[src/rtl/mcm_pkg.sv]
// Shared MCM constants and the collector state encoding.
// Imported by the collector and the packer.
package mcm_pkg;

  localparam int MCM_NBYTES  = 144;
  localparam int MCM_TIMEOUT = 4096;

  typedef enum logic [2:0] {
    IDLE = 3'd0,
    REQ  = 3'd1,
    RECV = 3'd2,
    PAD  = 3'd3,
    DONE = 3'd4
  } mcmState_t;

endpackage

[src/rtl/sync_rise.sv]
// 3-FF synchroniser with a one-cycle edge detector.
// Ports: clk, reset (async low), iLevel async in, oPulse edge out.
module sync_rise #(
  parameter bit RISE = 1'b1
) (
  input  logic clk,
  input  logic reset,
  input  logic iLevel,
  output logic oPulse
);

  logic [2:0] sync;

  always_ff @(posedge clk or negedge reset) begin
    if (!reset) sync <= 3'b000;
    else        sync <= {sync[1:0], iLevel};
  end

  assign oPulse = RISE ? (sync[1] & ~sync[2])
                       : (~sync[1] & sync[2]);

endmodule

[src/rtl/mcm_collect.sv]
// Collects one MCM frame into the MCM RAM, zero-padding on timeout.
// Ports: clk, reset, iStart, iByte/iByteValid -> oReq, oWr*, oDone, oErr.
module mcm_collect
  import mcm_pkg::*;
#(
  parameter int NBYTES  = MCM_NBYTES,
  parameter int TIMEOUT = MCM_TIMEOUT
) (
  input  logic       clk,
  input  logic       reset,
  input  logic       iStart,
  input  logic [7:0] iByte,
  input  logic       iByteValid,
  output logic       oReq,
  output logic [7:0] oWrAddr,
  output logic [7:0] oWrData,
  output logic       oWren,
  output logic       oDone,
  output logic       oErr
);

  localparam int TW = $clog2(TIMEOUT);

  mcmState_t   state;
  mcmState_t   stateNext;
  logic [7:0]  cnt;
  logic [TW-1:0] timer;
  logic        startRise;
  logic        lastAddr;
  logic        timeUp;

  sync_rise #(.RISE(1'b1)) uSync (
    .clk    (clk),
    .reset  (reset),
    .iLevel (iStart),
    .oPulse (startRise)
  );

  assign lastAddr = (cnt == 8'(NBYTES - 1));
  assign timeUp   = (timer == TW'(TIMEOUT - 1));

  always_ff @(posedge clk or negedge reset) begin
    if (!reset) state <= IDLE;
    else        state <= stateNext;
  end

  always_comb begin
    stateNext = state;
    unique case (state)
      IDLE, DONE: if (startRise) stateNext = REQ;
      REQ:        stateNext = RECV;
      RECV: begin
        if (iByteValid) begin
          if (lastAddr) stateNext = DONE;
        end else if (timeUp) begin
          stateNext = PAD;
        end
      end
      PAD:        if (lastAddr) stateNext = DONE;
      default:    stateNext = IDLE;
    endcase
  end

  // A byte on the timeout cycle wins: the
  // timeout branch is only taken without one.
  always_ff @(posedge clk or negedge reset) begin
    if (!reset) begin
      oReq    <= 1'b0;
      oWrAddr <= 8'd0;
      oWrData <= 8'd0;
      oWren   <= 1'b0;
      oDone   <= 1'b0;
      oErr    <= 1'b0;
      cnt     <= 8'd0;
      timer   <= '0;
    end else begin
      oReq  <= (state == REQ);
      oWren <= 1'b0;
      oDone <= (state == DONE) && !startRise;
      unique case (state)
        IDLE, DONE: begin
          if (startRise) begin
            oErr  <= 1'b0;
            cnt   <= 8'd0;
            timer <= '0;
          end
        end
        RECV: begin
          if (iByteValid) begin
            oWren   <= 1'b1;
            oWrAddr <= cnt;
            oWrData <= iByte;
            cnt     <= cnt + 8'd1;
            timer   <= '0;
          end else if (timeUp) begin
            oErr <= 1'b1;
          end else begin
            timer <= timer + 1'b1;
          end
        end
        PAD: begin
          oWren   <= 1'b1;
          oWrAddr <= cnt;
          oWrData <= 8'h00;
          cnt     <= cnt + 8'd1;
        end
        default: ;
      endcase
    end
  end

endmodule

[config.mk]
export PLATFORM = ihp-sg13g2
export DESIGN_NAME = mcm_collect
export DESIGN_NICKNAME = d
export VERILOG_FILES = /design/src/rtl/mcm_pkg.sv /design/src/rtl/sync_rise.sv /design/src/rtl/mcm_collect.sv
export SDC_FILE = /design/constraint.sdc
export NUM_CORES = 1
export LEC_CHECK = 0
export BUFFER_PORTS_ARGS = -buffer_cell sg13g2_buf_2
export CAP_MARGIN = 20
export CORE_UTILIZATION = 60
export DETAILED_ROUTE_END_ITERATION = 10
export PLACE_DENSITY_LB_ADDON = 0.05
export SLEW_MARGIN = 25
export SYNTH_ARGS = -nofsm -noshare
export SYNTH_HDL_FRONTEND = slang
export SYNTH_SLANG_ARGS = --single-unit
[constraint.sdc]
create_clock -name clk -period 2.06 [get_ports clk]
set_input_delay 0.309 -clock clk [delete_from_list [all_inputs] [get_ports clk]]
set_output_delay 0.309 -clock clk [all_outputs]
set_load 0.01 [all_outputs]
Word-level counts from Yosys, hierarchy flattened:

Cells that the tools add are included.

* bitwise logic cells: 2
* muxes and demuxes: 22
* add/sub/neg operators: 2
* eq/ne operators: 12
* reductions and logical operators: 12

Operators by type and width (number)
* 12-bit 2-to-1 mux: 3
* 8-bit 2-to-1 mux: 4
* 8-bit one-hot mux with 2 select lines: 2
* 12-bit one-hot mux with 2 select lines: 1
* 8-bit one-hot mux with 3 select lines: 1
* 12-bit by 1-bit adder with 12-bit output (second input constant): 1
* 12-bit equality test (second input constant): 1
* 3-bit 2-to-1 mux: 4
* 3-bit one-hot mux with 4 select lines: 1
* 8-bit by 1-bit adder with 8-bit output (second input constant): 1
* 8-bit equality test (second input constant): 1
* 2-bit != test (second input constant): 4
* 3-bit by 2-bit equality test with 1-bit output (second input constant): 2
* 3-bit != test (second input constant): 2
* 3-bit AND reduction: 2
* 1-bit 2-to-1 mux: 4
* 1-bit one-hot mux with 2 select lines: 2
* 2-bit AND reduction: 2
* 4-bit AND reduction: 1
* 2-bit nonzero test: 2
* 3-bit by 1-bit equality test with 1-bit output (second input constant): 1
* 3-bit equality test (second input constant): 1
* 3-bit logical NOT: 1
* 3-bit nonzero test: 1
* 5 further kinds: 5

* output and inout port bits: 20
* input bits: 12
* word-level logic and storage cells: 60
* register bits: 46

Depth between registers and ports, before layout:

Gate-level depths: netlist of run 1.

* depth after elaboration: 4
* depth in mapped cells: 5
* mapped depth without buffers: 4

Modules after synthesis:

A second synthesis of run 1 with hierarchy kept.

* cells, all modules: 191
* area, all modules: 3671.9 sq um

Modules (own cells, without submodules)
* mcm_collect: cells each 187, area an instance 3512.3 sq um, times used 1, seq. area each 2106.5 sq um
* sync_rise: cells each 4, area an instance 159.7 sq um, times used 1, seq. area each 147.0 sq um

Worst setup path after synthesis of run 1:

Ideal clock, no wire load.

* path type: reg2reg
* start point: register state[1]
* end point: register timer[11]
* setup slack: 1060 ps
* library setup time: 128 ps
* period minus slack after synthesis: 1000 ps
* stages on the path, launching flop included: 5
* data arrival time: 872 ps
* data required time: 1932 ps
* buffers on the path: 0
* cell sequence: dfrbpq_1 nor2b_2 a22oi_1 or4_1 o21ai_1

* longest elaborated chain between the ends: 4
* elaborated cells between the ends (all ways): 9
* those cells by class: eq/ne: 4; mux: 1; reduce/logical: 4

RTL lines
* start, declared: RTL line mcm_collect.sv:24 `mcmState_t state;`
* start signal, assigned: RTL line mcm_collect.sv:44 `else state <= stateNext;`
* 3-bit equality test or 3-bit logical NOT (tied branches): RTL line mcm_collect.sv:80 `unique case (state)`
* 2-bit OR reduction: RTL line mcm_collect.sv:80
* 2-bit != test (no source line) or 2-bit nonzero test (tied branches)
* 3-bit AND reduction (no source line)
* end signal, assigned: RTL line mcm_collect.sv:98 `timer <= timer + 1'b1;`
* end, declared: RTL line mcm_collect.sv:27 `logic [TW-1:0] timer;`

Parallel ways exist; a longest one is shown, timed or not.
A chain may end at the register's enable or synchronous reset.

Final worst setup path of run 1:

* start point: register timer[6]
* end point: register timer[2]

* longest elaborated chain between the ends: 3

RTL lines
* 12-bit equality test: RTL line mcm_collect.sv:40 `assign timeUp = (timer == TW'(TIMEOUT - 1));`
* 3-bit != test (no source line)
* 3-bit AND reduction (no source line)

No other way between the ends.

==> results of run 1 <==
[final cells by class]
| cell class | instances | area (sq um) | share of cell area [%] |
|---|---|---|---|
| multi-input cells | 126 | 1320 | 31.4 |
| inverters | 21 | 114 | 2.72 |
| flip-flops and latches | 46 | 2250 | 53.6 |
| clock inverters | 2 | 10.9 | 0.259 |
| repair buffers | 44 | 376 | 8.93 |
| clock buffers | 9 | 131 | 3.11 |
[metal layers]
metal,vias up,part of all wire [%]
Metal2,781,49
Metal4,2,4.3
Metal5,-,0.60
Metal1,832,-
Metal3,59,46
[worst paths after layout]
| path | slack, ns | cells past startpoint | startpoint | to |
|---|---|---|---|---|
| setup / recovery | 0.78 | 4 | timer[6]$_DFFE_PN0P_ | timer[2]$_DFFE_PN0P_ |
| hold / removal | 0.17 | 1 | iStart | uSync.sync[0]$_DFF_PN0_ |
| setup reg to reg | 0.78 | 4 | timer[6]$_DFFE_PN0P_ | timer[2]$_DFFE_PN0P_ |
| hold reg to reg | 0.20 | 0 | uSync.sync[0]$_DFF_PN0_ | uSync.sync[1]$_DFF_PN0_ |
| max in group asynchronous | 1.21 | 3 | reset | timer[10]$_DFFE_PN0P_ |
| min in group asynchronous | 0.31 | 1 | reset | uSync.sync[1]$_DFF_PN0_ |
[through the flow]
stage	setup slack, ns	instance area (sq um)	cells	power [mW]
floorplan	1.06	3760	200	1.97
global placement	0.799	4060	237	2.16
detailed placement	0.736	4060	237	2.18
CTS	0.796	4210	248	2.53
global route	0.700	4210	248	2.64
finish	0.781	4210	248	2.52
[logic make-up after synthesis]
kind of cell,after synthesis,share of synthesized area (%)
AOI/OAI and AO/OA,46,12.7
buffers and inverters,28,4.83
muxes,5,2.42
xor gates and xnor gates,6,2.32
DFF,46,60.0
and+or+nand+nor,69,17.7
[critical path, stage by stage (launching register included)]
cell,delay (ns)
dfrbpq_1,0.24
nand3_1,0.23
or4_1,0.32
nor2b_1,0.13
a221oi_1,0.20
[cells in the mapped netlist]
cell type and instances:
nand2b_1 2, buf_8 1, o21ai_1 18, and4_2 1, nor3_2 1, nor2_1 12
nor3_1 4, nand2b_2 2, inv_1 21, a22oi_1 13, or2_1 2, a21o_1 1
nand3b_1 1, buf_1 6, xnor2_1 3, or3_1 1, mux2_1 5, nor2b_2 1
dfrbpq_1 46, nand4_1 4, a221oi_1 6, nand2_1 10, nand3_1 10, or4_1 5
and3_1 2, and2_1 7, nor2b_1 3, a21oi_1 8, nor4_1 1, xor2_1 3
[state kept, by name (all words and copies together) (netlist names)]
| name | count |
|---|---|
| cnt | 8 |
| oDone | 1 |
| oErr | 1 |
| oReq | 1 |
| oWrAddr | 8 |
| oWrData | 8 |
| oWren | 1 |
| state | 3 |
| timer | 12 |
| uSync.sync | 3 |
[placed cells by master, fill, tap and decap left out]
cell and instances:
nor2_1 12, or3_1 1, mux2_1 5, nor3_1 4, and4_2 1, a22oi_1 13
nand3b_1 1, nand2b_1 2, nor4_1 1, and3_1 2, buf_4 9, or4_1 5
dfrbpq_1 46, a21o_1 1, o21ai_1 18, inv_1 23, nor2b_1 3, buf_2 31
buf_1 13, xnor2_1 3, a21oi_1 8, xor2_1 3, nand2b_2 2, or2_1 2
nand3_1 10, and2_1 7, nand4_1 4, nor3_2 1, nor2b_2 1, a221oi_1 6
nand2_1 10
[power breakdown]
part,internal (mW),switching [mW]
sequential,1.53,0.120
clock,0.163,0.184
combinational,0.232,0.291
total,1.93,0.595
==> results.toml, run 1 <==
[clock_network]
cts_max_path_buffers = 2
insertion_delay_ns = 0.22
numCtsBuffers = 9
htreeDepth = 3
hold_buffers = 0
cts_tree = "done"
clock-sinks = 46
cts-resized-gates = 0
cts_setup_buffers = 0
clk_pin_slew_ns = 0.05
cts_root_buf = "buf_4"

[job]
maxCapViolCount = 0

[die]
dieWidth_um = 114
fp.coreArea_sq_um = 5950
die_area_sq_um = 13000
ios = 32
die_h_um = 114
start_util_pct = 63.1
rows = 20
nWellTaps = 0

[setup_path]
cp-end-kind = "flop"
required_ns = 2.12
crit_path_start_kind = "flop"
path_class = "reg -> reg"
arrival_ns = 1.34
critPathMaxFanout = 6

[routing]
drtAntennaViolNets = 0
metal2Wirelength_um = 3150
route.metal4.wl_um = 275
wl_um = 6390
drt_iter0_drc = 85
wl_metal3_um = 2920
wl_per_cell_um = 25.7
viasPerCell = 6.75
dr.pass1.iters = 4
drc = 0
num_vias = 1674

[layout]
n_antenna_cell = 0
area_growth_pct = 12.0
nets = 260
n_fill_cell = 263
final_layout_size_suffix_gt1_share_pct = 18.1
final_util_pct = 70.7

[yosys]
synth_fp_nets = 212
ys_types = 30
syn_inst = 200
syn_area_per_cell_sq_um = 18.8
synthesis.area_sq_um = 3760
yosysTopAreaCell = "dfrbpq_1"
synth_top_area_share_pct = 60.0
netlist_top_cells_area = "dfrbpq_1 (60%), o21ai_1 (4.3%), a22oi_1 (3.8%)"
yosys_register_bits = 46
yosysSeqAreaShare_pct = 60.0
synth_warnings = 1

[timing]
rsz0062_at_grt = "no"
whs_ns = 0.168
clock_skew_ns = 0.00623
hold_violations = 0
clock.fmax_mhz = 782
setup_tns_ns = 0
max_slew_margin_pct = 86.5
final_max_slew_viol_count = 0
drv_fanout = 0
layout_min_cycle_time_ns = 1.28
fin_crit_sh_pct = 62.1
setup_violations = 0
worstMarginPinSlew_ns = 0.339

[global_route]
grt_first_pass_wirelength_um = 10300
grt_use_metal2_pct = 18.4
antenna_found_initial = 0
grt-ovfl-total = 0
grt_usage_pct = 7.27
grt_busiest_layer = "Metal2"
grt_pass1_vias = 1651
grtUsagemetal3_pct = 11.5
grtUsagemetal4_pct = 0
grt_max_degree = 9

[outcome]
status = "complete, no violations"

[placement]
routabilityCongestion = 0.574
io_buffers = 31
place_hpwl_um = 4820

[pwr]
vdd_drop_max_mv = 5.95
leakage_nw = 135
p_per_area_nw_per_um2 = 600

[min_path]
hold_class = "in -> reg"
(Power assumes the default switching activity.)
==> run 2, diff against run 1 <==
--- a/config.mk
+++ b/config.mk
@@ -5,9 +5,10 @@
 export SDC_FILE = /design/constraint.sdc
 export NUM_CORES = 1
 export LEC_CHECK = 0
+export ABC_AREA = 1
 export BUFFER_PORTS_ARGS = -buffer_cell sg13g2_buf_2
 export CAP_MARGIN = 20
-export CORE_UTILIZATION = 60
+export CORE_UTILIZATION = 56
 export DETAILED_ROUTE_END_ITERATION = 10
 export PLACE_DENSITY_LB_ADDON = 0.05
 export SLEW_MARGIN = 25
==> constraint.sdc (replaced) <==
create_clock -name clk -period 1.3 [get_ports clk]
set_input_delay 0.195 -clock clk [delete_from_list [all_inputs] [get_ports clk]]
set_output_delay 0.195 -clock clk [all_outputs]
set_load 0.01 [all_outputs]
==> results.toml, run 2 <==
[timing]
worstMarginPinSlew_ns = 0.232
whs_ns = 0.0575
clock.fmax_mhz = 792
clock_skew_ns = 0.00389
hold_violations = 0
setup_tns_ns = 0
rsz0062_at_grt = "yes"
setup_violations = 0
fin_crit_sh_pct = 97.1
drv_fanout = 0
layout_min_cycle_time_ns = 1.26
final_max_slew_viol_count = 0
max_slew_margin_pct = 90.8

[global_route]
grt_first_pass_wirelength_um = 8810
grt-ovfl-total = 0
antenna_found_initial = 0
grt_max_degree = 9
grt_pass1_vias = 1581
grt_usage_pct = 5.74

[yosys]
synth_warnings = 1
synth_fp_nets = 240
ys_types = 20
ys.flop_type = "dfrbpq_1"
yosysTopAreaCell = "dfrbpq_1"
syn_area_per_cell_sq_um = 16.2
yosysSeqAreaShare_pct = 61.2
synth.most_common_cell = "nand2_1"
yosys_register_bits = 46
netlist_top_cells_count = "nand2_1 (54), dfrbpq_1 (46), inv_1 (39)"
synthesis.area_sq_um = 3690
netlist_top_cells_area = "dfrbpq_1 (61%), nand2_1 (11%), inv_1 (5.8%)"
syn_inst = 228
synth_top_area_share_pct = 61.2

[clock_network]
cts_max_path_buffers = 2
clock-sinks = 46
numCtsBuffers = 9
htreeDepth = 3
hold_buffers = 0
clk_pin_slew_ns = 0.04
cts_tree = "done"
cts_root_buf = "buf_4"
insertion_delay_ns = 0.22

[setup_path]
reg2reg_from = "timer[2]$_DFFE_PN0P_"
crit_path_start_kind = "flop"
critPathMaxFanout = 3
rrSetupSlack_ns = 0.04
crit_family = "simple AND/OR/NAND/NOR gates"
crit_top_cell = "nand2_2"
max_stage_delay_ns = 0.19
path_buf_inv = 1
cp-end-kind = "flop"
arrival_ns = 1.37
crit_slowest_cell = "dfrbpq_2"
path_cells = "nand3_1, nor3_2, nand4_1, nor3_2, nand4_1, nand2_2, buf_2, nand2_2, nand2_2"
r2r_end = "timer[8]$_DFFE_PN0P_"
r2r_cells = 9
path_class = "reg -> reg"
required_ns = 1.41

[layout]
multi_input_area_sq_um = 1230
mostFrequentLayoutCells = "dfrbpq_1 (43), inv_1 (41), nand2_1 (41)"
area_growth_pct = 18.1
regMostFlops = "timer"
final_layout_size_suffix_gt1_share_pct = 25.3
final_common_cell = "dfrbpq_1"
nets = 305
n_fill_cell = 309
n_antenna_cell = 0
seqCellArea_sq_um = 2260
largest_reg_flops = 12

[pwr]
pwr-share-comb_pct = 24.5
power.switching_mw = 1.01
p_clk_share_pct = 13.2
switching_share_pct = 24.2
p_int_mw = 3.16
fin_total_pwr_mw = 4.16
leakage_nw = 154
vdd_drop_max_mv = 4.05
p_per_area_nw_per_um2 = 956
seq_power_share_pct = 62.3

[min_path]
hold_end = "uSync.sync[0]$_DFF_PN0_"
min_path_cells = 1
hp-start = "iStart"
hold_class = "in -> reg"

[die]
dieWidth_um = 116
fp.coreArea_sq_um = 6400
die_area_sq_um = 13500
ios = 32
die_h_um = 116
nWellTaps = 0
rows = 21
start_util_pct = 57.6

[routing]
wl_metal3_um = 2450
route.metal4.wl_um = 42
drtAntennaViolNets = 0
dr.pass1.iters = 4
wl_um = 5500
drc = 0
metal2Wirelength_um = 3000
viasPerCell = 5.29
num_vias = 1551
wl_per_cell_um = 18.8
drt_iter0_drc = 70

[placement]
io_buffers = 31
routabilityCongestion = 0.476
place_hpwl_um = 4210

[outcome]
status = "complete, no violations"

[job]
maxCapViolCount = 0
run 2: cell type report:
type,instances,share of cell area [%]
clock inverter,2,0.250
sequential,46,51.9
inverter,40,5.04
timing repair buffer,58,11.6
clock buffer,9,3.00
multi-input combinational,138,28.2
run 2: repair_timing:
action,CTS,global route
resized for setup,0,24
setup buffers,0,5
setup endpoints to repair,0,27
hold endpoints to repair,0,0
run 2: worst max path at each step:
stage	slack, ns	depth (start not counted)	startpoint	endpoint
after detailed placement	0.06	9	timer[0]$_DFFE_PN0P_	timer[6]$_DFFE_PN0P_
after floorplan	0.04	9	timer[0]$_DFFE_PN0P_	timer[1]$_DFFE_PN0P_
after CTS	0.04	9	timer[1]$_DFFE_PN0P_	timer[7]$_DFFE_PN0P_
final	0.04	9	timer[2]$_DFFE_PN0P_	timer[8]$_DFFE_PN0P_
after global placement	0.08	10	state[1]$_DFFE_PN0P_	oWrData[2]$_DFFE_PN0P_
after global routing	-0.08	9	timer[2]$_DFFE_PN0P_	timer[8]$_DFFE_PN0P_
run 2: worst reg2reg max path: stages (launching register included):
cell and delay [ns]:
dfrbpq_2 0.19, nand3_1 0.11, nor3_2 0.12, nand4_1 0.15, nor3_2 0.13, nand4_1 0.17
nand2_2 0.08, buf_2 0.10, nand2_2 0.06, nand2_2 0.03
run 2: layer usage:
metal / GRT usage, % / part of all wire, % / vias up
Metal3: 9.23 / 45 / 13
Metal2: 14.4 / 55 / 651
Metal5: 0 / 0 / -
Metal1: - / - / 887
Metal4: 0 / 0.76 / 0
run 2: stage by stage:
stage / worst slack, ns / instances / area (sq um) / util [%]
global placement: 0.0848 / 277 / 4100 / 64.1
detailed placement: 0.0618 / 277 / 4100 / 64.1
CTS: 0.0430 / 288 / 4240 / 66.3
global route: -0.0835 / 293 / 4350 / 68.0
floorplan: 0.0409 / 228 / 3690 / -
finish: 0.0382 / 293 / 4350 / 68.0
run 2: cell families (layout without fill, tap and decap cells):
family	Yosys count	count (layout)	share of synthesized area, %
mux	1	1	0.492
simple gates	112	112	25.0
flops	46	46	61.2
compound gates	25	25	6.20
buf+inv	44	109	7.19
run 2: power by group through the flow:
stage	logic (mW)	clock network [mW]	registers (mW)
after floorplan	0.531	0	2.64
after global placement	0.943	0	2.61
after detailed placement	0.950	0	2.62
after CTS	0.957	0.561	2.60
after global routing	1.13	0.614	2.62
final	1.02	0.550	2.59
==> run 3, diff against run 2 <==
--- a/config.mk
+++ b/config.mk
@@ -6,9 +6,9 @@
 export NUM_CORES = 1
 export LEC_CHECK = 0
 export ABC_AREA = 1
-export BUFFER_PORTS_ARGS = -buffer_cell sg13g2_buf_2
+export BUFFER_PORTS_ARGS = -buffer_cell sg13g2_buf_4
 export CAP_MARGIN = 20
-export CORE_UTILIZATION = 56
+export CORE_UTILIZATION = 35
 export DETAILED_ROUTE_END_ITERATION = 10
 export PLACE_DENSITY_LB_ADDON = 0.05
 export SLEW_MARGIN = 25
==> results.toml, run 3 (same netlist as run 2, synthesis figures left out) <==
[outcome]
status = "complete, no violations"

[timing]
final_max_slew_viol_count = 0
hold_violations = 0
layout_min_cycle_time_ns = 1.27
clock.fmax_mhz = 790
max_slew_margin_pct = 90.3
worstMarginPinSlew_ns = 0.243
fin_crit_sh_pct = 97.3
whs_ns = 0.0470
rsz0062_at_grt = "yes"
clock_skew_ns = 0.00431
drv_fanout = 0
setup_violations = 0

[clock_network]
htreeDepth = 3
cts_root_buf = "buf_4"
cts_max_path_buffers = 2
numCtsBuffers = 9
insertion_delay_ns = 0.23
clock-sinks = 46
clk_pin_slew_ns = 0.04
cts_tree = "done"

[die]
rows = 26
fp.coreArea_sq_um = 10000
die_area_sq_um = 18900
ios = 32
nWellTaps = 0
die_h_um = 138
dieWidth_um = 138
start_util_pct = 36.7

[setup_path]
rrSetupSlack_ns = 0.03
r2r_end = "timer[3]$_DFFE_PN0P_"
path_buf_inv = 1
required_ns = 1.42
crit_path_end = "timer[3]$_DFFE_PN0P_"
path_depth = 9
critPathMaxFanout = 8
path_cells = "nand3_1, nor3_2, nand4_1, nor3_2, nand4_1, nand2_2, buf_8, nand2_1, nand2_1"
arrival_ns = 1.38
r2r_cells = 9
crit_path_start_kind = "flop"
crit_slowest_cell = "dfrbpq_2"
max_stage_delay_ns = 0.20
crit_family = "simple AND/OR/NAND/NOR gates"
reg2reg_from = "timer[1]$_DFFE_PN0P_"
path_class = "reg -> reg"
cp-end-kind = "flop"
cp-startpoint = "timer[1]$_DFFE_PN0P_"

[global_route]
grt_usage_pct = 4.51
grt_max_degree = 9
grt-ovfl-total = 0
antenna_found_initial = 0
grt_pass1_vias = 1696
grt_first_pass_wirelength_um = 9550

[pwr]
leakage_nw = 366
vdd_drop_max_mv = 5.85
p_per_area_nw_per_um2 = 950

[layout]
seqCellArea_sq_um = 2260
largest_reg_flops = 12
nets = 302
design_area_sq_um = 4490
regMostFlops = "timer"
n_fill_cell = 624
mostFrequentLayoutCells = "nand2_1 (43), dfrbpq_1 (43), inv_1 (41)"
final_util_pct = 44.7
area_growth_pct = 21.9
multi_input_area_sq_um = 1220
final_layout_size_suffix_gt1_share_pct = 24.5
n_antenna_cell = 0

[routing]
drtAntennaViolNets = 0
dr.pass1.iters = 4
num_vias = 1564
drc = 0
wl_um = 5970
drt_iter0_drc = 61
wl_per_cell_um = 20.6
viasPerCell = 5.39

[job]
maxCapViolCount = 0

[placement]
routabilityCongestion = 0.491
io_buffers = 31
place_hpwl_um = 4430
placed_area_sq_um = 4270

[min_path]
hold_class = "in -> reg"
## run 3: changes by cell type in the layout (fill, tap and decap cells not counted)
cell     previous run  this run
buf_1              19        17
buf_2              38         6
buf_4               9        40
nand2_1            41        43
nand2_2            15        13
## run 3: layout make-up
class	instances	area share (%)
clock buffer	9	2.91
timing repair buffer	55	14.5
clock inverter	2	0.242
sequential	46	50.3
inverter	40	4.89
multi-input combinational	138	27.2
## run 3: through the flow
stage	TNS [ns]	setup slack, ns	std cells	total power [mW]
2_1_floorplan	0	0.0409	228	3.17
3_3_place_gp	-0.166	-0.0293	277	3.71
3_5_place_dp	-0.0251	-0.0110	277	3.70
4_1_cts	0	0.00339	289	4.28
5_1_grt	-1.10	-0.102	290	4.51
6_report	0	0.0346	290	4.26
## run 3: worst reg2reg max path: cells and delay by family, from the launching register on
| kind | cells | stage delay (ns) |
|---|---|---|
| buf+inv | 1 | 0.10 |
| simple gates | 8 | 0.86 |
| flops | 1 | 0.20 |
## run 3: report_power, final
part	total (mW)	switching, mW	internal, mW
Clock	0.567	0.308	0.259
Combinational	1.09	0.571	0.522
Sequential	2.60	0.141	2.46
Total	4.26	1.02	3.24
## run 3: worst min-delay path by stage
| stage | from | to | slack [ns] | cells after the start |
|---|---|---|---|---|
| final | iStart | uSync.sync[0]$_DFF_PN0_ | 0.05 | 1 |
| after floorplan | uSync.sync[0]$_DFF_PN0_ | uSync.sync[1]$_DFF_PN0_ | 0.18 | 0 |
| after global placement | uSync.sync[0]$_DFF_PN0_ | uSync.sync[1]$_DFF_PN0_ | 0.18 | 0 |
| after global routing | iStart | uSync.sync[0]$_DFF_PN0_ | 0.02 | 1 |
| after CTS | iStart | uSync.sync[0]$_DFF_PN0_ | 0.03 | 1 |
| after detailed placement | uSync.sync[0]$_DFF_PN0_ | uSync.sync[1]$_DFF_PN0_ | 0.19 | 0 |
## run 3: layer usage
layer   wire (um)  up-vias  GRT usage [%]
Metal2       3220      675           10.8
Metal4         44        0              0
Metal1          -      876              -
Metal3       2700       13           7.62
Metal5          0        -              0
## run 3: what timing repair did
action	in CTS	in global routing
setup buffers	1	2
pin swaps	1	3
resized for setup	3	17
endpoints found under the hold margin	0	0
hold buffers	0	0
setup endpoints to repair	11	20
gates cloned	0	0
